--- src/rtl/mux8_arb_pkg.sv ---
// rtl/mux8_arb_pkg.sv - state type, sizes and round-robin pick function for mux8_rr_arbiter
package mux8_arb_pkg;

  localparam int NUM_REQ = 8;
  localparam int SEL_W   = 3;

  typedef enum logic {
    IDLE,
    GRANT
  } state_t;

  typedef struct packed {
    logic             found;
    logic [SEL_W-1:0] idx;
  } pick_t;

  function automatic pick_t rr_pick(input logic [NUM_REQ-1:0] req,
                                    input logic [SEL_W-1:0]   ptr);
    pick_t            p;
    logic [SEL_W-1:0] k;
    p = '0;
    // Scan from the far end so the candidate nearest ptr is written last and wins.
    for (int i = NUM_REQ - 1; i >= 0; i--) begin
      k = ptr + SEL_W'(i);
      if (req[k]) begin
        p.found = 1'b1;
        p.idx   = k;
      end
    end
    return p;
  endfunction

endpackage

--- src/rtl/mux_8NtoN.sv ---
// rtl/mux_8NtoN.sv - parametrizable 8:1 N-bit mux with enable, output forced to 0 when disabled
module mux_8NtoN #(
  parameter int N = 32
) (
  input  logic           rst,
  input  logic           en,
  input  logic [2:0]     sel,
  input  logic [8*N-1:0] din,
  output logic [N-1:0]   dout
);

  always_comb begin
    dout = '0;
    if (rst && en) begin
      dout = din[sel*N +: N];
    end
  end

endmodule

--- src/rtl/mux8_rr_arbiter.sv ---
// rtl/mux8_rr_arbiter.sv - 8-way round-robin burst arbiter over a shared N-bit mux
// Optional forced release on stall timeout when ARB_TIMEOUT_EN is defined.
module mux8_rr_arbiter
  import mux8_arb_pkg::*;
#(
  parameter int N       = 32,
  parameter int TIMEOUT = 16
) (
  input  logic                 clk,
  input  logic                 rst,
  input  logic [NUM_REQ-1:0]   req_i,
  input  logic [NUM_REQ-1:0]   last_i,
  input  logic [NUM_REQ*N-1:0] data_i,
  input  logic                 ready_i,
  output logic                 valid_o,
  output logic [N-1:0]         data_o,
  output logic [NUM_REQ-1:0]   ready_o,
  output logic [NUM_REQ-1:0]   gnt_o,
  output logic [SEL_W-1:0]     sel_o,
  output logic                 busy_o,
  output logic                 timeout_o
);

  state_t             state_q, state_d;
  logic [NUM_REQ-1:0] gnt_q, gnt_d;
  logic [SEL_W-1:0]   sel_q, sel_d;
  logic [SEL_W-1:0]   ptr_q, ptr_d;
  logic [SEL_W-1:0]   scan_ptr;
  logic               xfer;
  logic               rel;
  logic               force_rel;
  pick_t              pick;

  assign busy_o  = (state_q == GRANT);
  assign gnt_o   = gnt_q;
  assign sel_o   = sel_q;
  assign valid_o = busy_o & req_i[sel_q];
  assign ready_o = gnt_q & {NUM_REQ{ready_i}};
  assign xfer    = valid_o & ready_i;
  assign rel     = (xfer & last_i[sel_q]) | force_rel;

`ifdef ARB_TIMEOUT_EN
  localparam int CNT_W = $clog2(TIMEOUT) + 1;

  logic [CNT_W-1:0] stall_q, stall_d;

  // Fires on the TIMEOUT-th consecutive stalled grant cycle.
  assign force_rel = busy_o & ~xfer & (stall_q == CNT_W'(TIMEOUT - 1));
  assign timeout_o = force_rel;

  always_comb begin
    stall_d = stall_q + CNT_W'(1);
    if (!busy_o || rel || xfer) begin
      stall_d = '0;
    end
  end

  always_ff @(posedge clk or negedge rst) begin
    if (!rst) begin
      stall_q <= '0;
    end else begin
      stall_q <= stall_d;
    end
  end
`else
  assign force_rel = 1'b0;
  assign timeout_o = 1'b0 & (TIMEOUT > 0);
`endif

  always_comb begin
    state_d  = state_q;
    gnt_d    = gnt_q;
    sel_d    = sel_q;
    ptr_d    = ptr_q;
    scan_ptr = ptr_q;
    if (busy_o && rel) begin
      scan_ptr = sel_q + SEL_W'(1);
    end
    pick = rr_pick(req_i, scan_ptr);
    // Arbitrate from IDLE, or re-arbitrate in the release cycle for a zero-bubble handover.
    if (!busy_o || rel) begin
      ptr_d = scan_ptr;
      if (pick.found) begin
        state_d = GRANT;
        gnt_d   = NUM_REQ'(1) << pick.idx;
        sel_d   = pick.idx;
      end else begin
        state_d = IDLE;
        gnt_d   = '0;
        sel_d   = '0;
      end
    end
  end

  always_ff @(posedge clk or negedge rst) begin
    if (!rst) begin
      state_q <= IDLE;
      gnt_q   <= '0;
      sel_q   <= '0;
      ptr_q   <= '0;
    end else begin
      state_q <= state_d;
      gnt_q   <= gnt_d;
      sel_q   <= sel_d;
      ptr_q   <= ptr_d;
    end
  end

  mux_8NtoN #(
    .N (N)
  ) u_mux (
    .rst  (1'b1),
    .en   (busy_o),
    .sel  (sel_q),
    .din  (data_i),
    .dout (data_o)
  );

endmodule

--- config.mk ---
export PLATFORM = asap7
export DESIGN_NAME = mux8_rr_arbiter
export DESIGN_NICKNAME = d
export VERILOG_FILES = /design/src/rtl/mux8_arb_pkg.sv /design/src/rtl/mux_8NtoN.sv /design/src/rtl/mux8_rr_arbiter.sv
export SDC_FILE = /design/constraint.sdc
export NUM_CORES = 1
export LEC_CHECK = 0
export BUFFER_PORTS_ARGS = -buffer_cell BUFx2_ASAP7_75t_R
export CAP_MARGIN = 0
export CORE_ASPECT_RATIO = 1.5
export CORE_MARGIN = 0.75
export CORE_UTILIZATION = 43
export CORNER = WC
export CTS_CLUSTER_SIZE = 12
export DETAILED_ROUTE_END_ITERATION = 16
export PLACE_DENSITY = 0.8
export SETUP_SLACK_MARGIN = 5.0
export SYNTH_ARGS = -nofsm -noshare
export SYNTH_HDL_FRONTEND = slang
export SYNTH_HIERARCHICAL = 1
export SYNTH_MINIMUM_KEEP_SIZE = 0
export SYNTH_SLANG_ARGS = --single-unit
--- constraint.sdc ---
# times in ps, capacitances in fF
create_clock -name clk -period 790 [get_ports clk]
set_input_delay 39.5 -clock clk [delete_from_list [all_inputs] [get_ports clk]]
set_output_delay 39.5 -clock clk [all_outputs]
set_load 1 [all_outputs]
==> results of run 1 <==
==> state kept, by name, summed over array words and instances (netlist names) <==
| name | cells |
|---|---|
| sel_o | 3 |
| busy_o | 1 |
| gnt_o | 8 |
| ptr_q | 3 |
==> Yosys cell counts, types with 2 or more instances <==
cell type    count  share of area
OR4x1            8          0.011
INVx1           57          0.033
INVx2            3         0.0023
OA21x2          14          0.019
XNOR2x2          3         0.0064
AND2x2          51          0.059
NAND2x1         57          0.066
AOI21x1         44          0.068
OR5x1            3         0.0047
AOI221x1         2         0.0054
NOR2x1          12          0.014
AO221x1          7          0.014
AO211x2          2         0.0062
AOI211x1         2         0.0047
OAI22x1          5         0.0097
AO32x1           6         0.0093
AO31x2           3         0.0093
BUFx6f           9          0.017
AND4x1           6         0.0082
AO21x1          82          0.096
BUFx2           67          0.065
BUFx3           20          0.023
OA211x2        122           0.19
OR2x2           70          0.082
DFFASRHQNx1     15          0.076
AND3x1           9          0.010
OR3x1           10          0.012
OAI21x1         38          0.059
==> report_power, final <==
part           internal, W  switching, W  leakage, nW  total [W]
sequential       0.0000248    0.00000495         34.4  0.0000297
combinational     0.000388      0.000378         1170   0.000767
clock           0.00000947    0.00000568         9.19  0.0000152
==> area by class of cell <==
cell class                      count  area, um2
Clock buffer                        4     0.5103
Inverter                           61      2.887
Tie cell                           17     0.7436
Tap cell                          118      3.441
Timing Repair Buffer              424      31.65
Multi-Input combinational cell    561      58.57
Fill cell                         974      67.69
Sequential cell                    15      5.686
==> worst reg2reg max path, stage by stage, from the launching register on <==
cell	delay, ps
DFFASRHQNx1	118
AND2x4	47
OA211x2	56
AO211x2	44
OR5x1	84
OA211x2	65
OR4x1	69
OA211x2	69
OA211x2	55
AO31x2	32
OR3x1	44
AO221x1	47
AOI21x1	40
BUFx3	48
OAI22x1	19
==> path summary, 6_finish.rpt <==
check	cells after the start	slack [ps]	from	end
setup / recovery	14	-55	sel_o[1]$_DFFE_PN0P_	gnt_o[3]$_DFFE_PN0P_
hold / removal	3	19	rst	gnt_o[4]$_DFFE_PN0P_
setup reg to reg	14	-55	sel_o[1]$_DFFE_PN0P_	gnt_o[3]$_DFFE_PN0P_
hold reg to reg	1	87	gnt_o[7]$_DFFE_PN0P_	gnt_o[7]$_DFFE_PN0P_
max in group asynchronous	3	742	rst	gnt_o[2]$_DFFE_PN0P_
min in group clk	1	87	gnt_o[7]$_DFFE_PN0P_	gnt_o[7]$_DFFE_PN0P_
==> per-stage QoR <==
step | TNS (ps) | hold slack (ps) | util | cell area (um2)
floorplan | -460.7 | 11.25 | - | 76.08
global placement | -464.3 | 57.24 | 0.5976 | 102.3
detailed placement | -559.8 | 57.24 | 0.5976 | 102.3
CTS | -441.7 | 18.46 | 0.6036 | 103.3
global route | -647.4 | 21.49 | 0.6045 | 103.5
finish | -501.4 | 19.49 | 0.6045 | 103.5
==> what timing repair did <==
action / CTS / global route
setup endpoints to repair: 11 / 11
endpoints found under the hold margin: 15 / 0
setup buffers: 3 / 0
resized for setup: 5 / 8
hold buffers: 2 / 0
pin swaps: 4 / 2
==> cells by family (layout without fill, tap and decap cells) <==
kind of cell,Yosys count,in the layout,share of synthesized area
simple gates,227,227,0.2692
other cells,2,17,0.001165
buf+inv,160,489,0.1490
xor+xnor,4,4,0.008545
flops,15,15,0.07574
compound gates,330,330,0.4964
==> layer usage <==
layer | vias to the layer above | global-route usage | part of all wire
M1 | 3275 | - | -
M2 | 4190 | 0.2701 | 0.31
M3 | 670 | 0.2928 | 0.50
M4 | 193 | 0.03902 | 0.12
M5 | 0 | 0.06080 | 0.075
M6 | 0 | 0 | 0
M7 | - | 0 | 0
==> cell usage in the layout (no fill, tap or decap), drive strengths merged <==
master and instances:
OR5 3, AND4 6, AOI221 2, AO31 3
AND3 9, NAND2 57, OA31 1, OR3 10
OA211 122, AO211 2, AO21 82, TIELO 1
OR2 70, AO22 1, OAI21 38, OA21 14
NOR2 12, BUF 428, XOR2 1, INV 61
AOI21 44, OAI22 5, DFFASRHQN 15, AO221 7
AND2 52, TIEHI 16, XNOR2 3, AOI211 2
AOI22 1, OR4 8, AO32 6
==> summary.md, run 1 <==
| Metric | Value |
|---|---|
| Status | finished, violations left |
| Failing checks | setup timing |
| Period Utilization, post-route | 1.070 |
| Clk_skew | 3.498 ps |
| CP Cell Sequence | AND2x4 -> OA211x2 -> AO211x2 -> OR5x1 -> OA211x2 -> OR4x1 -> OA211x2 -> OA211x2 -> AO31x2 -> OR3x1 -> AO221x1 -> AOI21x1 -> BUFx3 -> OAI22x1 |
| CP Class | reg2reg |
| Die X | 12.29 um |
| Inserted Diodes | 0 |
| RSZ-0062 raised after global routing | yes |
| Critical path launch point type | flip-flop |
| Post-synth top flop | DFFASRHQNx1 |
| Insertion delay to the later sink of the worst-skew pair | 71 ps |
| Worst Setup End Kind | flip-flop |
| Final Max Slew Viols | 0 |
| # rows | a little under 60 |
| Gpl congestion | slightly below 0.6 |
| DP Cell Count | 1191 |
| Max clock buf depth | 2 |
| First-pass GRT wire length | 3.879 mm |
| PwrDens | 7845 nW/um2 |
| P_leak | about 1200 nW |
| Input/output buffers | 327 |
| Worst min-delay path category | in2async |
| Ys async rst share | 1.000 |
| IR Drop Worst-Case VDD | 3.780 mV |
| Antenna Nets Post-Route | 0 |
| M3 WL | 1.279 mm |
| Crit path max-delay family | compound AO/OA/AOI/OAI gates |
| DRC | 0 |
| CP Max Fanout | 6 |
| Sequential share of the synthesized area | 0.07574 |
| CORE AREA | around 170 um2 |
| Synthesized area per cell | 0.1017 um2 |
| Vias in the first global route | 7994 |
| Wire per inst | between 2 and 2.5 um |
| IO Count | 329 |
| M4 routed WL | 314 um |
| Flops & latches, synth | 15 |
| Mapped Cells | 738 |
| Achievable frequency | 1183 MHz |
| Vias/cell | 6.940 |
| Setup-failing EPs final | 10 |
| Cell mode on critical path | OA211x2 |
| Yosys warning count | 33 |
| Num CTS Buffers | 3 |
| Final Hold Viols | 0 |
| Worst EP arrival | 909 ps |
| Netlist cell types | 39 |
| Root buffer cell | BUFx4 |
| Worst Path Required | 853 ps |
| Gr usage total | 0.1369 |
| Largest net degree at the start of global routing | 89 |
| Fin nets | 1358 |
| Drt pass-1 iters | 4 |
| CTS Sinks | 15 |
| Final worst slack | -55.29 ps |
| Crit path time final | 845.3 ps |
| Die Ht | between 15 and 20 um |
| HPWL after DPL | 2.171 mm |
| Initial Utilization | 0.4385 |
| DR iter-0 viols | 249 |
| Worst path slowest cell | DFFASRHQNx1 |
| M2 WL | 787 um |
| Power, Total | approximately 0.00081 W |
| Grt ovf | 0 |
| Clk slew on worst S/H paths | 29 ps |
| Full die area | 217.3 um2 |
| Share of post-route cells with drive strength above 1 | 0.6590 |
| Area growth, synth to finish | 37.85% |
| Crit path largest cell delay | 118 ps |
| Post-route insts no fill | 1200 |
| Cell Area, Synth | roughly 75 um2 |
| Worst slack, placed | -63.14 ps |
| Total number of vias | 8328 |
| H-tree depth | 1 |
| Total Wirelength | 2.573 mm |
| Slew HR | 0.2336 |
| Worst path bufs/invs | 1 |
| Tightest Pin Transition | ~250 ps |
| TritonCTS clock tree | built |
| Max_cap viols | 0 |
No activity file was read; power rests on OpenSTA's default activity.
==> run 2: changes to the inputs <==
--- a/config.mk
+++ b/config.mk
@@ -6,14 +6,14 @@
 export NUM_CORES = 1
 export LEC_CHECK = 0
 export BUFFER_PORTS_ARGS = -buffer_cell BUFx2_ASAP7_75t_R
-export CAP_MARGIN = 0
+export CAP_MARGIN = 10
 export CORE_ASPECT_RATIO = 1.5
 export CORE_MARGIN = 0.75
-export CORE_UTILIZATION = 43
+export CORE_UTILIZATION = 40
 export CORNER = WC
 export CTS_CLUSTER_SIZE = 12
 export DETAILED_ROUTE_END_ITERATION = 16
-export PLACE_DENSITY = 0.8
+export PLACE_DENSITY = 0.75
 export SETUP_SLACK_MARGIN = 5.0
 export SYNTH_ARGS = -nofsm -noshare
 export SYNTH_HDL_FRONTEND = slang
==> summary.md, run 2 (synthesized netlist as in run 1, its figures left out) <==
| Metric | Value |
|---|---|
| Status | finished, violations left |
| Failing checks | setup timing |
| Share of post-route cells with drive strength above 1 | 0.6549 |
| Worst Setup End Kind | flip-flop |
| Largest net degree at the start of global routing | 93 |
| CTS Sinks | 15 |
| Root buffer cell | BUFx4 |
| Final Max Slew Viols | 0 |
| # rows | 61 |
| Commonest non-fill, non-tap cell in the layout | BUFx2 |
| Input/output buffers | 327 |
| Gr usage total | 0.1283 |
| CP Max Fanout | 19 |
| Critical path startpoint | sel_o[0]$_DFFE_PN0P_ |
| Die Ht | 18.28 um |
| HPWL after DPL | 2.116 mm |
| Worst min-delay path category | in2async |
| Wire per inst | 2.165 um |
| Inserted Diodes | 0 |
| Slew HR | 0.2151 |
| Worst path slowest cell | DFFASRHQNx1 |
| First-pass GRT wire length | 3.902 mm |
| Clk_skew | 4.007 ps |
| Tightest Pin Transition | between 200 and 300 ps |
| CORE AREA | 184.1 um2 |
| Flip-flop count of the largest register after layout | 8 |
| Post-place instance area | 101.7 um2 |
| RSZ-0062 raised after global routing | yes |
| Total number of vias | approximately 8400 |
| Final Hold Viols | 0 |
| P_leak | 1200 nW |
| R2R Path Start | sel_o[0]$_DFFE_PN0P_ |
| Die X | approximately 13 um |
| Max_cap viols | 0 |
| Gpl congestion | 0.6055 |
| Insertion delay to the later sink of the worst-skew pair | 72 ps |
| Full die area | 231.9 um2 |
| Cell mode on critical path | OA211x2 |
| Worst Path Required | 853 ps |
| Vias/cell | 6.995 |
| Achievable frequency | 1182 MHz |
| Area growth, synth to finish | 36.94% |
| Drt pass-1 iters | 4 |
| IO Count | 329 |
| IR Drop Worst-Case VDD | 3.830 mV |
| Worst EP arrival | about 910 ps |
| Total Wirelength | 2.585 mm |
| Antenna Nets Post-Route | 0 |
| DRC | 0 |
| TritonCTS clock tree | built |
| Final worst slack | -56.02 ps |
| Fin nets | 1348 |
| Crit path time final | 846.0 ps |
| Grt ovf | 0 |
| PwrDens | 7801 nW/um2 |
| CP Cell Sequence | BUFx6f -> NAND2x1 -> OA211x2 -> AO221x1 -> OR5x1 -> OA211x2 -> OR4x1 -> OA211x2 -> BUFx3 -> OA211x2 -> OR3x1 -> AO221x1 -> AOI21x1 -> BUFx3 -> OAI22x1 |
| Vias in the first global route | 7908 |
| CP Class | reg2reg |
| H-tree depth | 1 |
| Most frequent cells in the layout | BUFx2, OA211x2, AO21x1, OR2x2, INVx1 |
| DR iter-0 viols | 189 |
| Max clock buf depth | 2 |
| Initial Utilization | 0.4078 |
| Final Cell Area | 102.8 um2 |
| Power, Total | 0.0008020 W |
| Setup-failing EPs final | 10 |
| Critical path launch point type | flip-flop |
| Crit path largest cell delay | about 90 ps |
| Num CTS Buffers | 3 |
| Clk slew on worst S/H paths | between 20 and 30 ps |
| Period Utilization, post-route | 1.071 |
run 2: worst paths after layout:
path | slack (ps) | to | depth (start not counted)
min in group clk | 84 | gnt_o[6]$_DFFE_PN0P_ | 1
min reg2reg | 84 | gnt_o[6]$_DFFE_PN0P_ | 1
max | -56 | gnt_o[2]$_DFFE_PN0P_ | 15
max reg2reg | -56 | gnt_o[2]$_DFFE_PN0P_ | 15
min | 22 | gnt_o[5]$_DFFE_PN0P_ | 3
max in group asynchronous | 739 | gnt_o[6]$_DFFE_PN0P_ | 3
run 2: area by class of cell:
class / instances / area [um2]
Sequential cell: 15 / 5.686
Tie cell: 17 / 0.7436
Fill cell: 1067 / 81.30
Clock buffer: 4 / 0.5103
Inverter: 61 / 2.901
Multi-Input combinational cell: 561 / 58.47
Timing Repair Buffer: 414 / 30.94
Tap cell: 122 / 3.558
run 2: where the power goes:
group          switching (W)  internal, W  leakage (nW)
combinational       0.000373     0.000383          1160
clock             0.00000589   0.00000948          9.19
sequential        0.00000498    0.0000248          34.4
total               0.000384     0.000417          1200
run 2: repair_timing:
action | 4_1_cts | 5_1_grt
resized for setup | 4 | 4
hold buffers | 2 | 0
hold endpoints to repair | 15 | 0
setup buffers | 2 | 2
pin swaps | 1 | 3
setup endpoints to repair | 11 | 33
run 2: worst max-delay path: cells and delay by family, from the launching register on:
kind / cells / cell delay [ps]
AND/OR/NAND/NOR: 4 / 212
buffers and inverters: 3 / 131
flip-flops: 1 / 90
AO/OA/AOI/OAI: 8 / 397
run 2: per-layer routing:
metal / track usage / wire length (um)
M2: 0.2454 / 788
M3: 0.2713 / 1259
M4: 0.04675 / 325
M5: 0.06132 / 211
M6: 0 / 0
M7: 0 / 0
run 2: stage by stage:
step	hold slack, ps	instances	setup slack (ps)	utilization	setup TNS, ps
after floorplan	11.25	753	-85.05	-	-460.7
after global placement	57.42	1184	-44.12	0.5522	-367.7
after detailed placement	58.22	1184	-53.30	0.5522	-454.6
after CTS	19.31	1192	-46.53	0.5572	-413.1
after global routing	24.23	1194	-70.33	0.5584	-654.6
final	21.64	1194	-56.02	0.5584	-503.3
==> run 3: changes to the inputs <==
--- a/config.mk
+++ b/config.mk
@@ -11,10 +11,11 @@
 export CORE_MARGIN = 0.75
 export CORE_UTILIZATION = 40
 export CORNER = WC
+export CTS_CLUSTER_DIAMETER = 15
 export CTS_CLUSTER_SIZE = 12
 export DETAILED_ROUTE_END_ITERATION = 16
 export PLACE_DENSITY = 0.75
-export SETUP_SLACK_MARGIN = 5.0
+export SETUP_SLACK_MARGIN = 15.0
 export SYNTH_ARGS = -nofsm -noshare
 export SYNTH_HDL_FRONTEND = slang
 export SYNTH_HIERARCHICAL = 1
==> summary.md, run 3 (synthesized netlist as in run 1, its figures left out) <==
| Metric | Value |
|---|---|
| Status | finished, violations left |
| Failing checks | setup timing |
| Period Utilization, post-route | 1.070 |
| Internal | 0.0004162 W |
| IO Count | 329 |
| Max clock buf depth | 2 |
| P_leak | around 1200 nW |
| Area of the multi-input gates | 58.47 um2 |
| Clock Power Share | 0.019 |
| Most frequent cells in the layout | BUFx2, OA211x2, AO21x1, OR2x2, INVx1 |
| TritonCTS clock tree | built |
| Largest net degree at the start of global routing | 93 |
| Achievable frequency | 1183 MHz |
| Area growth, synth to finish | 37.02% |
| Logic pwr share | 0.944 |
| Clk_skew | just under 4 ps |
| Register-to-register setup slack | -56 ps |
| Commonest non-fill, non-tap cell in the layout | BUFx2 |
| Total number of vias | 8365 |
| CP Cell Sequence | BUFx6f -> NAND2x1 -> OA211x2 -> AO221x1 -> OR5x1 -> OA211x2 -> OR4x1 -> OA211x2 -> BUFx3 -> OA211x2 -> OR3x1 -> AO221x1 -> AOI21x1 -> BUFx3 -> OAI22x1 |
| Final Core Density | 0.5587 |
| M2 WL | ~790 um |
| Worst Path Required | 853 ps |
| Filler cells | 1063 |
| M3 WL | 1.272 mm |
| Worst Setup End Kind | flip-flop |
| Share of post-route cells with drive strength above 1 | 0.6542 |
| DRC | 0 |
| PwrDens | just under 8000 nW/um2 |
| Register area | 5.686 um2 |
| Crit path max-delay family | compound AO/OA/AOI/OAI gates |
| Total Wirelength | roughly 2.6 mm |
| # rows | 61 |
| Vias/cell | 7.018 |
| Worst setup path endpoint | gnt_o[2]$_DFFE_PN0P_ |
| M4 routed WL | around 320 um |
| CORE AREA | 184.1 um2 |
| Worst path bufs/invs | 3 |
| Wire per inst | 2.171 um |
| Vias in the first global route | 7910 |
| DR iter-0 viols | between 200 and 250 |
| Gpl congestion | a little over 0.6 |
| R2R Path Start | sel_o[0]$_DFFE_PN0P_ |
| Final worst slack | -55.50 ps |
| Final Max Slew Viols | 0 |
| First-pass GRT wire length | 3.901 mm |
| H-tree depth | 1 |
| Num CTS Buffers | 3 |
| Tightest Pin Transition | 237.3 ps |
| DP Cell Count | 1184 |
| CTS Sinks | 15 |
| Net Sw Frac | 0.4794 |
| Crit path time final | 845.5 ps |
| Gr usage total | 0.1282 |
| Grt ovf | 0 |
| HPWL after DPL | 2.116 mm |
| Cell mode on critical path | OA211x2 |
| Setup-failing EPs final | 10 |
| Switching pwr | 0.0003844 W |
| Critical path launch point type | flip-flop |
| CP Class | reg2reg |
| Fin nets | approximately 1300 |
| Die Ht | 18.28 um |
| Slew HR | 0.2583 |
| Drt pass-1 iters | 4 |
| Inserted Diodes | 0 |
| Max_cap viols | 0 |
| Full die area | 231.9 um2 |
| Insertion delay to the later sink of the worst-skew pair | 72 ps |
| IR Drop Worst-Case VDD | 3.820 mV |
| Input/output buffers | 327 |
| Die X | 12.69 um |
| Root buffer cell | BUFx4 |
| Worst path slowest cell | DFFASRHQNx1 |
| Reg-to-Reg End | gnt_o[2]$_DFFE_PN0P_ |
| Worst EP arrival | 908 ps |
| Crit path largest cell delay | between 80 and 90 ps |
| R2r worst-path depth | 15 |
| Post-route insts no fill | 1192 |
| Initial Utilization | 0.4078 |
| Antenna Nets Post-Route | 0 |
| CP Max Fanout | 19 |
| RSZ-0062 raised after global routing | yes |
| Flop pwr share | 0.037 |
| CP Depth | 15 |
| Worst slack, placed | -53.30 ps |
| Worst min-delay path category | in2async |
| Critical path startpoint | sel_o[0]$_DFFE_PN0P_ |
| Flip-flop count of the largest register after layout | 8 |
| Final Hold Viols | 0 |
| Clk slew on worst S/H paths | 30 ps |
==> run 3: worst register-to-register path, stage by stage (launching register included) <==
cell         delay, ps
DFFASRHQNx1         90
BUFx6f              48
NAND2x1             22
OA211x2             54
AO221x1             55
OR5x1               84
OA211x2             67
OR4x1               64
OA211x2             65
BUFx3               36
OA211x2             49
OR3x1               45
AO221x1             46
AOI21x1             42
BUFx3               50
OAI22x1             19
==> run 3: repair_timing <==
item | CTS | global route
pin swaps | 2 | 2
setup buffers | 2 | 0
endpoints found under the hold margin | 15 | 0
setup endpoints to repair | 16 | 29
hold buffers | 2 | 0
gates resized for setup | 7 | 2
==> run 3: how the worst min path moves through the flow <==
stage               start              endpoint  cells past startpoint
floorplan             rst    busy_o$_DFFE_PN0P_                      0
global placement      rst  gnt_o[0]$_DFFE_PN0P_                      1
detailed placement    rst  gnt_o[0]$_DFFE_PN0P_                      1
CTS                   rst  gnt_o[4]$_DFFE_PN0P_                      3
global route          rst  gnt_o[4]$_DFFE_PN0P_                      3
finish                rst  gnt_o[5]$_DFFE_PN0P_                      3
==> run 3: layout make-up <==
class                           instances  share of cell area
Clock buffer                            4            0.004961
Inverter                               61             0.03019
Multi-Input combinational cell        561              0.5684
Sequential cell                        15             0.05528
Tap cell                              122             0.03459
Tie cell                               17            0.007229
Timing Repair Buffer                  412              0.2994
==> run 3: power groups by stage <==
| stage | sequential (W) | combinational (W) | clock [W] |
|---|---|---|---|
| final | 0.0000297 | 0.000757 | 0.0000153 |
| after global routing | 0.0000302 | 0.000789 | 0.0000160 |
| after CTS | 0.0000298 | 0.000752 | 0.0000153 |
| after detailed placement | 0.0000302 | 0.000742 | 0 |
| after global placement | 0.0000299 | 0.000737 | 0 |
| after floorplan | 0.0000284 | 0.000611 | 0 |
==> run 3: per-stage QoR <==
step / hold WS (ps) / instance area [um2] / power, W / setup TNS, ps
after CTS: 19.31 / 102.6 / 0.0007969 / -413.1
after floorplan: 11.25 / 76.08 / 0.0006395 / -460.7
after detailed placement: 58.22 / 101.7 / 0.0007724 / -454.6
final: 21.05 / 102.9 / 0.0008018 / -498.6
after global routing: 24.23 / 102.9 / 0.0008353 / -654.6
after global placement: 57.42 / 101.7 / 0.0007674 / -367.7
==> run 3: routing by layer <==
| metal | GRT usage | part of all wire |
|---|---|---|
| M4 | 0.04675 | 0.12 |
| M5 | 0.06132 | 0.080 |
| M7 | 0 | 0 |
| M6 | 0 | 0 |
| M3 | 0.2712 | 0.49 |
| M2 | 0.2454 | 0.30 |
